===== config.mk =====
export PLATFORM = asap7
export DESIGN_NAME = btn_event_decoder
export DESIGN_NICKNAME = d
export VERILOG_FILES = /design/src/rtl/btn_event_decoder.sv
export SDC_FILE = /design/constraint.sdc
export NUM_CORES = 1
export LEC_CHECK = 0
export ABC_AREA = 1
export BUFFER_PORTS_ARGS = -buffer_cell BUFx2_ASAP7_75t_R
export CAP_MARGIN = 10
export CORE_AREA = 2 2 11 11.2
export CORNER = BC
export DETAILED_ROUTE_END_ITERATION = 16
export DIE_AREA = 0 0 13 13.2
export MAX_ROUTING_LAYER = M5
export PLACE_DENSITY = 0.67
export SLEW_MARGIN = 25
export SYNTH_ARGS = -nofsm -noshare
export SYNTH_HDL_FRONTEND = slang
export SYNTH_SLANG_ARGS = --single-unit

===== constraint.sdc =====
# times in ps, capacitances in fF
create_clock -name clk -period 576 [get_ports clk]
set_input_delay 115.2 -clock clk [delete_from_list [all_inputs] [get_ports clk]]
set_output_delay 115.2 -clock clk [all_outputs]
set_load 10 [all_outputs]

===== src/rtl/btn_event_decoder.sv =====
// Turns a debounced button level into one-cycle short/long/double press pulses, 1 cycle after the qualifying edge.
// No backpressure: pulses are fire-and-forget and the button can never be stalled.
module btn_event_decoder #(
  parameter int LONG_CYCLES    = 50_000_000,
  parameter int DBL_GAP_CYCLES = 12_500_000,
  parameter int CNT_W          = 26
) (
  input  logic clk,
  input  logic rst,
  input  logic btn_clean,
  output logic short_press,
  output logic long_press,
  output logic double_press,
  output logic busy
);

  typedef enum logic [2:0] {
    S_IDLE,
    S_PRESS1,
    S_GAP,
    S_PRESS2,
    S_LONG_HELD
  } state_t;

  localparam logic [CNT_W-1:0] LONG_LAST = CNT_W'(LONG_CYCLES - 1);
  localparam logic [CNT_W-1:0] GAP_LAST  = CNT_W'(DBL_GAP_CYCLES - 1);
  localparam logic [CNT_W-1:0] CNT_ONE   = CNT_W'(1);

  state_t           r_state;
  logic [CNT_W-1:0] r_cnt;
  logic             r_btn_q;
  logic             w_rise;

  // r_btn_q resets high so a button held through reset needs a fresh press
  assign w_rise = btn_clean & ~r_btn_q;

  always_ff @(posedge clk or posedge rst) begin
    if (rst) begin
      r_state      <= S_IDLE;
      r_cnt        <= '0;
      r_btn_q      <= 1'b1;
      short_press  <= 1'b0;
      long_press   <= 1'b0;
      double_press <= 1'b0;
      busy         <= 1'b0;
    end else begin
      r_btn_q      <= btn_clean;
      short_press  <= 1'b0;
      long_press   <= 1'b0;
      double_press <= 1'b0;
      case (r_state)
        S_IDLE: begin
          if (w_rise) begin
            r_state <= S_PRESS1;
            r_cnt   <= '0;
            busy    <= 1'b1;
          end
        end
        S_PRESS1: begin
          if (!btn_clean) begin
            r_state <= S_GAP;
            r_cnt   <= '0;
          end else if (r_cnt == LONG_LAST) begin
            long_press <= 1'b1;
            r_state    <= S_LONG_HELD;
            r_cnt      <= '0;
          end else begin
            r_cnt <= r_cnt + CNT_ONE;
          end
        end
        S_GAP: begin
          // a press on the timeout edge still counts as the second press
          if (btn_clean) begin
            r_state <= S_PRESS2;
            r_cnt   <= '0;
          end else if (r_cnt == GAP_LAST) begin
            short_press <= 1'b1;
            r_state     <= S_IDLE;
            r_cnt       <= '0;
            busy        <= 1'b0;
          end else begin
            r_cnt <= r_cnt + CNT_ONE;
          end
        end
        S_PRESS2: begin
          if (!btn_clean) begin
            double_press <= 1'b1;
            r_state      <= S_IDLE;
            r_cnt        <= '0;
            busy         <= 1'b0;
          end
        end
        S_LONG_HELD: begin
          if (!btn_clean) begin
            r_state <= S_IDLE;
            r_cnt   <= '0;
            busy    <= 1'b0;
          end
        end
        default: begin
          r_state <= S_IDLE;
          r_cnt   <= '0;
          busy    <= 1'b0;
        end
      endcase
    end
  end

endmodule


# [Yosys cells after proc, flatten, opt, wreduce, memory -nomap -nowiden]
# Index checks and enable logic that the tools add are counted.
[classes] reduce_logical=5 n_bitwise=3 eq_ne=12 add_sub_neg=1 n_mux=27
[ops] op="$mux W26" n=6
[ops] op="$pmux W26 S4" n=1
[ops] op="$add A26 B1 Y26 const B" n=1
[ops] op="$eq A26 B24 Y1 const B" n=1
[ops] op="$eq A26 B26 Y1 const B" n=1
[ops] op="$mux W3" n=6
[ops] op="$mux W1" n=12
[ops] op="$pmux W3 S4" n=1
[ops] op="$ne A2 B2 Y1 const B" n=4
[ops] op="$eq A3 B2 Y1 const B" n=2
[ops] op="$ne A3 B3 Y1 const B" n=2
[ops] op="$reduce_and A5 Y1" n=1
[ops] op="$pmux W1 S4" n=1
[ops] op="$reduce_and A4 Y1" n=1
[ops] op="$eq A3 B1 Y1 const B" n=1
[ops] op="$eq A3 B3 Y1 const B" n=1
[ops] op="$logic_not A3 Y1" n=1
[ops] op="$not A1 Y1" n=2
[ops] op="$reduce_and A2 Y1" n=1
[ops] op="$reduce_or A2 Y1" n=1
[ops] op="$and A1 B1 Y1" n=1
[word_totals] elab_cells=55 register_bits=34 out_inout_bits=4

# [Longest topological paths before layout]
# Gate-level depths: netlist of the first run.
[depth] word_depth=4 ltp_mapped=11 ltp_nobuf=11

# [Worst setup path after synthesis of the first run]
# No wires, ideal clock.
[synth_path] kind="input to register" startpoint="input btn_clean" endpoint="register r_state[1]" stages=6 arrival_ps=218.9 setup_slack_ps=341.7 t_required_ps=560.6 cell_sequence="INVx1 > AOI21x1 > NOR2x2 > INVx3 > NOR2x2 > OAI21x1"
[synth_between] elab_chain_cells=3 word_cells_on_any_way=9 cone_classes="4 x eq/ne; 3 x mux; 1 x bitwise; 1 x reduce/logical"
[synth_lines] item="start, declared" line="10" rtl="input logic btn_clean,"
[synth_lines] item="$and A1 B1 Y1" line="35" rtl="assign w_rise = btn_clean & ~r_btn_q;"
[synth_lines] item="$ne A2 B2 Y1 (no line)"
[synth_lines] item="$reduce_and A4 Y1 (no line)"
[synth_lines] item="end signal, assigned" line="39" rtl="r_state <= S_IDLE;"
[synth_lines] item="end signal, assigned" line="54" rtl="r_state <= S_PRESS1;"
[synth_lines] item="end signal, assigned" line="61" rtl="r_state <= S_GAP;"
[synth_lines] item="end, declared" line="29" rtl="state_t r_state;"
# Parallel ways exist; a longest one is shown, timed or not.
# A chain may end at the register's enable or synchronous reset.

# [Worst setup path after layout of the first run]
[layout_path] startpoint="input btn_clean" endpoint="register r_cnt[18]"
[layout_between] elab_chain_cells=3 word_cells_on_any_way=7 cone_classes="2 x eq/ne; 3 x mux; 1 x bitwise; 1 x reduce/logical"
[layout_lines] item="$and A1 B1 Y1" line="35"
[layout_lines] item="$ne A2 B2 Y1 (no line)"
[layout_lines] item="$reduce_and A2 Y1 (no line)"
[layout_lines] item="end signal, assigned" line="68" rtl="r_cnt <= r_cnt + CNT_ONE;"
[layout_lines] item="end signal, assigned" line="82" rtl="r_cnt <= r_cnt + CNT_ONE;"
[layout_lines] item="end, declared" line="30" rtl="logic [CNT_W-1:0] r_cnt;"
# Parallel ways exist; a longest one is shown, timed or not.

==> reports/results.txt, run 1 <==
The highest attainable clock frequency was 3499 MHz; the number of max-slew violations in the final report was 0. The ratio of cells with drive above 1 in the final layout was 0.1746; the worst hold slack was 46.06 ps. The tools report the die area as 171.6 sq um.

With fillers left out, the area of the finished cells amounts to 42.97 sq um. TritonCTS created 5 clock buffers. Summing all multi-input logic gate instances after layout gives 23.09 sq um. Setup repair after global routing left no endpoint under its margin.

The largest net degree at the start of global routing was 35. The tree built by TritonCTS fans out to 34 sinks. Count of yosys warnings during synthesis: 1. Routability-driven placement finished with a final weighted congestion of 0.6167. Endpoint of the lowest-slack register-to-register path: r_cnt[18].

The slack of the critical path was 290.2 ps; the length in cells of the worst reg-to-reg path was 8. The synthesized flop and latch total is 34, and the worst ir drop on vdd is 2064 uV. The final-report hold violation count came out at 0.

The post-cts gate resize count was 0. Leaving out fill and tap cells, the most frequent cell in the layout is NAND2x1_ASAP7_75t_R. The global routing usage summed across all routing layers was 0.06459; the transition at the pin with the smallest max-transition slack was 212.3 ps.

The clock root buffer master is BUFx2_ASAP7_75t_R. The wire length per cell works out to 1.663 microns. The worst setup path is of the in -> reg kind. The worst path arrival time was 308 ps. The run finished with clean final reports. In this run the most used layer during global routing was M2. The top cell types in the final layout, fill and taps aside, are NAND2x1_ASAP7_75t_R (48), NOR2x1_ASAP7_75t_R (47), INVx1_ASAP7_75t_R (45), DFFASRHQNx1_ASAP7_75t_R (34), TIEHIx1_ASAP7_75t_R (34).

The area growth from synthesis to layout is 9.759%. The M3 usage is 0.1011. Across all layers, the routed design uses 2418 vias. The reg-to-reg critical path startpoint was r_cnt[0].

The critical path starts at btn_clean. Type of the most critical hold path: reg -> reg. The first detailed-routing pass ran for 2 iterations. The total negative setup slack came out at 0 ps. The detail-routed via count per cell is 5.985. The number of antenna cells inserted is 0. The setup slack on the worst flop-to-flop path came out at 293 ps.

The run gives 0.2696 mW as the post-route total power. The first global-routing pass estimated 1.105 mm of wire. The number of cells in the finished layout apart from fillers was 404; the vertical die dimension was 13.20 microns. In this run the cell area measured after placement is 42.12 sq um. The global-route M4 utilization came out at 0.01243. The area of the core came out at 79.39 sq um. In this run the cell area of the synthesized design comes to 39.15 sq um. Counting distinct cell types in the post-synthesis netlist gives 32. For the maximum level of the CTS H-tree, the log shows 2. The maximum number of buffers from clock root to sink is 2, and the gate count after technology mapping is 297. The overall overflow remaining after global route is 0.

The run gives 465 as the count of filler cells inserted in the layout. For the starting density of the core, the log shows 0.4931. For the detailed router's first-iteration violation count, the log shows 32.

Minimum clock period: 285.8 ps. The net count of the finished layout is 340. The number of global-route vias before repair is 2259.

In this run the power density over the cells is 6274 nW/um^2. The routed design has 672 microns of wire. The top-level I/O count was 7. The tools report the register area as 12.89 sq um.

Total of endpoints with negative setup slack in the final report: 0. Normalized max-slew margin: 0.3367. In this run the worst setup path terminates at r_cnt[18]. Count of input and output buffers: 6.

The number of setup buffers added after CTS came out at 0. The initialized floorplan defines 33 standard-cell rows. The share of the yosys chip area belonging to registers is 0.3292. The mean post-synth cell area was 0.1318 sq um; the number of placed cells counting well taps was 396.

The logs give 0.5412 for the end-of-flow core utilization and 3.992 ps for the clock tree skew after final layout. For this design, the CTS-stage hold fixing added 0 buffers. Across the run, the number of max-cap violations was 0. For the worst endpoint required time, the log shows 599 ps. Of all nets on the critical path, the largest fanout is 20. After detailed routing, the number of remaining DRC violations is 0. The worst setup path is launched from an input port. The width of the chip came out at 13 microns. The kind of end point of the critical path was a register. Placement-stage worst setup slack: 249.6 ps. The clock-pin slew on the worst setup and hold paths works out to 24 ps.

The later pin in the worst-skew pair is clocked with a latency of 39 ps. Detailed placement ended at an HPWL of 507 microns. The analysis attributes to cell leakage a power of 19.98 nW.

The post-route clock period utilization is 0.4961. The M2 usage in global routing came out at 0.1141. Remaining number of nets flagged by the antenna check after routing: 0. TritonCTS built the clock tree.
[routing by layer]
layer | wire length [microns] | vias to the layer above
M4 | 30 | 7
M6 | 0 | 0
M5 | 12 | 0
M2 | 290 | 1390
M1 | - | 964
M3 | 339 | 57
M7 | 0 | -
[power breakdown]
group	internal, mW	total [mW]	switching, mW
clock	0.0334	0.0649	0.0315
combinational	0.0364	0.132	0.0951
sequential	0.0637	0.0732	0.00945
[cells in the mapped netlist]
master	n	area, sq um
OAI22x1_ASAP7_75t_R	12	1.750
AOI211x1_ASAP7_75t_R	1	0.1750
XOR2x2_ASAP7_75t_R	12	1.925
BUFx4f_ASAP7_75t_R	1	0.1166
AOI21x1_ASAP7_75t_R	8	0.9331
NAND3x1_ASAP7_75t_R	13	2.085
AND2x2_ASAP7_75t_R	8	0.6998
BUFx12f_ASAP7_75t_R	1	0.2624
NOR3x1_ASAP7_75t_R	4	0.6415
INVx3_ASAP7_75t_R	2	0.1458
NAND2x2_ASAP7_75t_R	5	0.7290
NAND2x1_ASAP7_75t_R	48	4.199
AND4x1_ASAP7_75t_R	2	0.2041
DFFASRHQNx1_ASAP7_75t_R	34	12.89
NOR2x1_ASAP7_75t_R	47	4.112
AO21x1_ASAP7_75t_R	5	0.4374
INVx1_ASAP7_75t_R	45	1.968
XOR2x1_ASAP7_75t_R	1	0.1750
AND3x1_ASAP7_75t_R	10	0.8748
XNOR2x2_ASAP7_75t_R	5	0.8019
AND5x1_ASAP7_75t_R	1	0.1166
BUFx2_ASAP7_75t_R	1	0.07290
BUFx3_ASAP7_75t_R	1	0.08748
OAI21x1_ASAP7_75t_R	13	1.516
NAND3x2_ASAP7_75t_R	1	0.2916
TIEHIx1_ASAP7_75t_R	1	0.04374
NOR3x2_ASAP7_75t_R	1	0.2916
NOR2x2_ASAP7_75t_R	6	0.8748
INVx2_ASAP7_75t_R	3	0.1750
OR2x2_ASAP7_75t_R	2	0.1750
BUFx6f_ASAP7_75t_R	2	0.2916
OR3x1_ASAP7_75t_R	1	0.08748
[state kept, by name, indices dropped and copies added (netlist names)]
name and count:
short_press 1, busy 1, long_press 1, double_press 1, r_btn_q 1, r_state 3, r_cnt 26
[layout make-up]
type / count / share of cell area
multi-input combinational: 206 / 0.5375
sequential: 34 / 0.3000
inverter: 50 / 0.05327
tap: 66 / 0.04479
tie: 34 / 0.03461
clock buffer: 8 / 0.01968
timing repair buffer: 6 / 0.01018
[logic make-up after synthesis]
kind of cell | count (synthesis) | share of synthesized area
AO/OA/AOI/OAI | 39 | 0.1229
other | 1 | 0.001117
XOR/XNOR | 18 | 0.07412
flip-flops | 34 | 0.3292
AND/OR/NAND/NOR | 149 | 0.3929
buffers and inverters | 56 | 0.07970
[critical path: stages]
cell	delay (ps)
BUFx2_ASAP7_75t_R	18
INVx1_ASAP7_75t_R	17
AND2x2_ASAP7_75t_R	21
INVx1_ASAP7_75t_R	11
AOI21x1_ASAP7_75t_R	11
NOR2x1_ASAP7_75t_R	81
OAI21x1_ASAP7_75t_R	30
[worst min-delay path by stage]
stage,from,end,slack [ps],depth (start not counted)
after floorplan,r_cnt[3],r_cnt[3],43,1
final,r_cnt[3],r_cnt[3],46,1
after global routing,r_cnt[3],r_cnt[3],47,1
after global placement,r_cnt[3],r_cnt[3],45,1
after detailed placement,r_cnt[3],r_cnt[3],45,1
after CTS,r_cnt[3],r_cnt[3],46,1
Power figures use the tool's default switching activity.
==> run 2: changes to the inputs <==
==> constraint.sdc (replaced) <==
# times in ps, capacitances in fF
create_clock -name clk -period 290 [get_ports clk]
set_input_delay 58 -clock clk [delete_from_list [all_inputs] [get_ports clk]]
set_output_delay 58 -clock clk [all_outputs]
set_load 10 [all_outputs]
==> run 2 against run 1 <==
  * Count of clock-buffer cells in the layout unchanged
  * Worst setup slack worse by 230 ps
  * Via count up 0.87%
  * Sequential share of layout area down 0.22 points
  * Die area unchanged
  * Register-to-register slack worse by 240 ps
  * Cell count up 0.74%
  * Global-route usage about the same
  * Combinational power up 100%
  * Critical endpoint is now r_state[2]
  * Largest power group unchanged
==> reports/results.txt, run 2 (synthesis results as in run 1) <==
The run finished with clean final reports. Summed over all cells, the static leakage comes to 20.36 nW. The final-report hold violation count is 0, and the worst ir drop on vdd is 3725 uV.

The worst hold path belongs to the class in -> reg. The number of iterations in the first detailed-routing pass came out at 2. Using the TritonRoute via totals, the vias-per-cell ratio works out to 5.993. For the final database, setup skew stands at 3.766 ps. Leaving out fill and tap cells, the most frequent cell in the layout is NAND2x1_ASAP7_75t_R. The top-level I/O count came out at 7. The post-route clock period utilization is 0.8090. After the flow finishes, the layout carries non-filler instances totaling 407. The floorplan step set the die width to 13 microns. The reg-to-reg critical path startpoint is r_state[2]. Measured in cells, the most critical reg-to-reg path has a length of 7. The final routed DRC violation total is 0, and the total half-perimeter wirelength after legalization and detailed placement is 535 microns. The global routing usage summed across all routing layers was 0.06466. Compared with the post-synthesis result, the final layout area differs by 10.58%. Leaving out fill and tap cells, the most frequent cells in the layout are NAND2x1_ASAP7_75t_R (48), NOR2x1_ASAP7_75t_R (47), INVx1_ASAP7_75t_R (45), DFFASRHQNx1_ASAP7_75t_R (34), TIEHIx1_ASAP7_75t_R (34). The slowest library cell on the worst path is DFFASRHQNx1_ASAP7_75t_R.

The clock-pin slew on the worst setup and hold paths was 23 ps. The number of max-slew violations in the final report was 0; the number of flip-flops under the largest register name was 26. For the number of global-route vias before repair, the log shows 2257. TritonCTS built the clock tree. The top register by number of flip-flops was r_cnt. The delay of the slowest cell on the worst path was 59 ps. The worst setup path is launched from a register.

The number of buffers and inverters on the critical path is 2. Origin of the worst min-delay path: btn_clean. The tools report the total of endpoints with negative setup slack in the final report as 0. The first global-routing pass estimated 1.102 mm of wire. The number of antenna cells inserted is 0. The worst register-to-register path ends at r_state[2].

Total number of placement rows: 33. The hold buffer count at CTS is 0. Once routing completed, OpenROAD measured the worst setup slack at 55.40 ps.

The detail route stage leaves a number of antenna-violating nets equal to 0. The clock passes through at most 2 buffers. The normalized max-slew margin is 0.6347, and the highest attainable clock frequency is 4263 MHz. Vertical die dimension: 13.20 microns. The cell family contributing the most delay on the critical path is simple AND/OR/NAND/NOR gates. Setup repair after global routing left no endpoint under its margin. The tools report the post-route total power as 0.5420 mW. In the final layout, the registers with the most flip-flops are r_cnt (26), r_state (3). Hold-critical path depth: 1.

The logs give 0 for the number of setup buffers added after CTS and 58.15 ps for the placement-stage worst setup slack. Most common cell type on the critical path: AOI21x1_ASAP7_75t_R. The tools report the total negative setup slack as 0 ps.

STA classifies the critical path endpoint as a register. Clock tree synthesis inserted a total of 5 buffers. Once the clock tree was built, the resizer swapped 0 gates to a different size. Ratio of cells with drive above 1 in the final layout: 0.1818.

Routability-driven placement finished with a final weighted congestion of 0.6167. The via count came out at 2439. The tools report the clock root buffer master as BUFx2_ASAP7_75t_R. Of all nets on the critical path, the largest fanout is 14.

For the worst-skew pair, the clock arrives at the later sink with an insertion delay of 39 ps. The minimum clock period was 234.6 ps. The critical setup path kind is reg -> reg. For this design, the sink count on the clock tree is 34. Dividing the detail-routed wire length by the instance count gives 1.663 microns.

The post-detailed-routing wire length was 677 microns; the count of max-cap constraint violations was 0. In this run, the number of DRC markers left after iteration 0 of detailed routing was 32. Global routing finished with a remaining overflow of 0. The run gives 343 as the number of nets at the end of the flow.

Entering global routing, the biggest net connects 19 pins. The worst hold slack came out at 22.18 ps. The tools report the worst path arrival time as 262 ps. The tools report the area of the core as 79.39 sq um. At the pin with the least slew margin, the transition time is 116.9 ps. The areal power density over the cells is 12520 nW/um^2, and the worst endpoint required time is 318 ps. For hold timing, the worst endpoint is r_btn_q. Setup slack on the worst flop-to-flop path: 55 ps. Input and output buffers added on the ports amount to 6. CTS built an H-tree with a depth of 2.

Walking the worst path, the cells encountered are INVx2, OR3x1, AOI21x1, NOR2x2, BUFx3, AND3x1, AOI21x1. The number of placed cells counting well taps is 399, and the die area is 171.6 sq um. The starting density of the core was 0.4931.
==> run 2: changes by cell type in the layout (fill, tap and decap cells not counted) <==
cell | previous run | this run
BUFx3_ASAP7_75t_R | 0 | 2
BUFx6f_ASAP7_75t_R | 0 | 1
==> run 2: worst max-delay path by stage <==
stage / startpoint / cells after the start / slack, ps / end
floorplan: r_cnt[0] / 9 / 90 / r_cnt[14]
global placement: btn_clean / 7 / 58 / r_state[2]
detailed placement: btn_clean / 8 / 58 / r_cnt[7]
CTS: r_state[2] / 7 / 57 / r_cnt[7]
global route: r_state[1] / 8 / 49 / r_cnt[7]
finish: r_state[2] / 7 / 55 / r_state[2]
==> run 2: metal layers <==
layer,track usage,routed length [microns]
M7,-,0
M6,-,0
M5,0.01140,11
M4,0.01290,44
M3,0.1001,344
M2,0.1161,275
==> run 2: final cells by class <==
| class | instances | area, sq um |
|---|---|---|
| inverter | 50 | 2.289 |
| clock buffer | 8 | 0.8456 |
| timing repair buffer | 9 | 0.7582 |
| tie | 34 | 1.487 |
| tap | 66 | 1.925 |
| sequential | 34 | 12.89 |
| fill | 422 | 36.10 |
| multi-input combinational | 206 | 23.09 |
==> run 2: through the flow <==
stage	util	instance area, sq um
2_1_floorplan	-	40.59
3_3_place_gp	0.5346	42.44
3_5_place_dp	0.5346	42.44
4_1_cts	0.5453	43.29
5_1_grt	0.5453	43.29
6_report	0.5453	43.29
==> run 2: power by group <==
group,leakage (nW),total (mW),switching [mW],internal [mW]
registers,3.45,0.145,0.0186,0.126
clock network,0.641,0.127,0.0612,0.0662
logic,16.3,0.270,0.192,0.0780
==> run 3: changes to the inputs <==
==> constraint.sdc (replaced) <==
# times in ps, capacitances in fF
create_clock -name clk -period 236 [get_ports clk]
set_input_delay 47.2 -clock clk [delete_from_list [all_inputs] [get_ports clk]]
set_output_delay 47.2 -clock clk [all_outputs]
set_load 10 [all_outputs]
==> run 3 against run 2 <==
  * Die area is the same
  * Register-to-register slack worse by 41 ps
  * Count of clock-buffer cells in the layout stayed put
  * Sequential share of layout area down 0.57 points
  * Via count is 1.4% higher
  * Sequential power is 21% higher
  * Core utilization is 1.1 points higher
  * Worst hold slack worse by 10 ps
  * Critical path type unchanged
  * Largest cell class unchanged
  * Largest power group unchanged
==> reports/results.txt, run 3 (synthesis results as in run 1) <==
For the final routed DRC violation total, the log shows 0. The largest registers in the layout are r_cnt (26), r_state (3). The worst register-to-register path ends at r_cnt[7]. The run finished with clean final reports. The kind of end point of the critical path was a register. The post-route clock period utilization works out to 0.9404. The setup path with the least slack is of type reg -> reg. Share of total power in combinational logic: 0.520. The tools report the number of iterations in the first detailed-routing pass as 3. The internal power of the cells totals 0.3519 mW. The worst register-to-register path begins at r_state[1].

The number of cells on the critical path was 8. In this run, CTS created clock tree buffers numbering 5. Across the run, the number of max-cap violations was 0. The worst ir drop on vdd is 4211 uV, and the leakage power is 21.52 nW.

Clock-pin slew was measured on the worst setup and hold paths at 24 ps. STA classifies the critical path startpoint as a register. After clock tree synthesis, the setup repair step added 0 buffers.

The hold-critical path depth is 1, and the end-of-flow core utilization is 0.5559. The number of buffers and inverters on the critical path is 1, and the normalized max-slew margin is 0.6104. 7 I/O pins were placed. The number of antenna cells inserted came out at 0.

More flip-flops sit in one register than any other, and that register is r_cnt. Gates resized during post-CTS repair numbered 0. The transition at the pin with the smallest max-transition slack is 124.7 ps, and the length in cells of the worst reg-to-reg path is 8. The remaining number of nets flagged by the antenna check after routing was 0. On the critical path, the stage with the largest delay is an instance of DFFASRHQNx1_ASAP7_75t_R. The analysis attributes to net switching a power of 0.3387 mW. Using the TritonRoute via totals, the vias-per-cell ratio works out to 5.945. On the final layout, the worst clock skew is 3.806 ps. TritonCTS built the clock tree. The starting density of the core was 0.4931. Global routing usage summed across all routing layers: 0.06486. Data on the critical path arrives at its endpoint at 247 ps. In this run the register-to-register setup slack is 14 ps.

The total area inside the core boundary comes to 79.39 sq um. The part of the power in registers came out at 0.254. The critical path starts at r_state[1]. Dividing the detail-routed wire length by the instance count gives 1.644 microns. The tools report the overall overflow remaining after global route as 0. The net count of the finished layout is 352. The cell that appears most often on the critical path is AOI21x1_ASAP7_75t_R. Setup repair after global routing left no endpoint under its margin.

The layout has 459 filler cells. The register with the most flip-flops in the layout has 26 of them. The logs give 38 for the detailed router's first-iteration violation count and 2 for the maximum level of the CTS H-tree. The number of cells in the finished layout apart from fillers is 416.

Compared with the post-synthesis result, the final layout area differs by 12.74%. For the worst hold slack, the log shows 11.97 ps. For the number of max-slew violations in the final report, the log shows 0.

CTS placed an instance of BUFx2_ASAP7_75t_R at the clock tree root. The number of hold buffers added after CTS was 0. From bottom edge to top edge, the die measures 13.20 microns. The wire length on M3 was 349 microns. Measured along the x axis, the die boundary spans 13 microns.

Timing would allow up to 4506 MHz. The maximum number of buffers from clock root to sink came out at 2. The top cell types in the final layout, fill and taps aside, are NAND2x1_ASAP7_75t_R (48), NOR2x1_ASAP7_75t_R (47), INVx1_ASAP7_75t_R (45), DFFASRHQNx1_ASAP7_75t_R (34), TIEHIx1_ASAP7_75t_R (34). For the register area, the log shows 12.89 sq um. The floorplan has 33 rows. The amount of wire on M4 after detailed routing came out at 37 microns. The run gives 1.104 mm as the first-pass GRT wire length. The TritonCTS sink count came out at 34. For the post-route total power, the log shows 0.6907 mW. For the final routed database, the setup TNS stands at 0 ps. The kind of cell with the highest combined delay along the critical path is simple AND/OR/NAND/NOR gates. The number of placed instances, taps included, is 408. The most common library cell in the layout ignoring fill and taps was NAND2x1_ASAP7_75t_R.

The critical-path maximum fanout is 12, and the total of endpoints with negative setup slack in the final report is 0. The logs give 285 microns for the M2 wire length and 0.6362 for the placer congestion estimate. The minimum clock period works out to 221.9 ps.

The critical path goes through NAND2x1, OR2x2, AOI21x1, NOR2x2, BUFx6f, AOI21x1, AO21x1, NOR2x1. For this block, the routed nets add up to 684 microns of wire. At the later pin of the worst-skew pair, clock insertion delay measures 38 ps.

The via count is 2473. The areal power density over the cells came out at 15650 nW/um^2. The clock group share of total power was 0.226; the delay of the slowest cell on the worst path was 58 ps. The min-delay analysis places its worst path in the category in -> reg.

In the final layout, the multi-input gates occupy 23.09 sq um. The worst endpoint required time is 261 ps, and the final-report hold violation count is 0. The startpoint identified for the worst hold timing path is btn_clean. The net switching fraction of the power was 0.4905; the die area was 171.6 sq um.

Detailed placement ended at an HPWL of 549 microns. The run gives 2278 as the number of global-route vias before repair. The largest net degree at the start of global routing was 19; the ratio of cells with drive above 1 in the final layout was 0.2029. The worst hold path terminates at r_btn_q. Buffers placed on the I/O ports in this run total 6.
run 3: cell count changes in the layout (fill, tap and decap cells not counted):
| cell | before | now |
|---|---|---|
| BUFx3_ASAP7_75t_R | 2 | 10 |
| BUFx6f_ASAP7_75t_R | 1 | 2 |
run 3: power groups by stage:
stage / registers [mW] / logic, mW / clock network [mW]
after floorplan: 0.180 / 0.327 / 0
final: 0.175 / 0.359 / 0.156
after CTS: 0.175 / 0.360 / 0.158
after global routing: 0.177 / 0.374 / 0.165
after detailed placement: 0.180 / 0.359 / 0
after global placement: 0.180 / 0.356 / 0
run 3: how the worst max path moves through the flow:
| stage | end | slack [ps] |
|---|---|---|
| final | r_cnt[7] | 14 |
| after global routing | r_cnt[25] | 7 |
| after CTS | r_cnt[19] | 16 |
| after detailed placement | r_cnt[18] | 19 |
| after global placement | r_cnt[7] | 22 |
| after floorplan | r_cnt[14] | 36 |
run 3: stage by stage:
step                setup slack, ps  cell area (sq um)
finish                        14.07              44.13
global route                  7.214              44.13
CTS                           15.86              44.13
detailed placement            19.27              43.29
global placement              21.55              43.29
floorplan                     36.43              40.59
run 3: area by class of cell:
class	count	share of cell area
Tap cell	66	0.04361
Inverter	50	0.05187
Sequential cell	34	0.2920
Multi-Input combinational cell	206	0.5233
Clock buffer	8	0.01916
Timing Repair Buffer	18	0.03634
Tie cell	34	0.03370
run 3: metal layers:
metal,vias up,GRT usage,part of all wire
M1,988,-,-
M2,1401,0.1152,0.42
M3,74,0.1020,0.51
M4,10,0.01173,0.054
M5,0,0.01187,0.016
M6,0,-,0
M7,-,-,0
run 3: worst register-to-register path: stages, from the launching register on:
cell	delay, ps
DFFASRHQNx1_ASAP7_75t_R	58
NAND2x1_ASAP7_75t_R	23
OR2x2_ASAP7_75t_R	19
AOI21x1_ASAP7_75t_R	14
NOR2x2_ASAP7_75t_R	30
BUFx6f_ASAP7_75t_R	29
AOI21x1_ASAP7_75t_R	11
AO21x1_ASAP7_75t_R	18
NOR2x1_ASAP7_75t_R	8
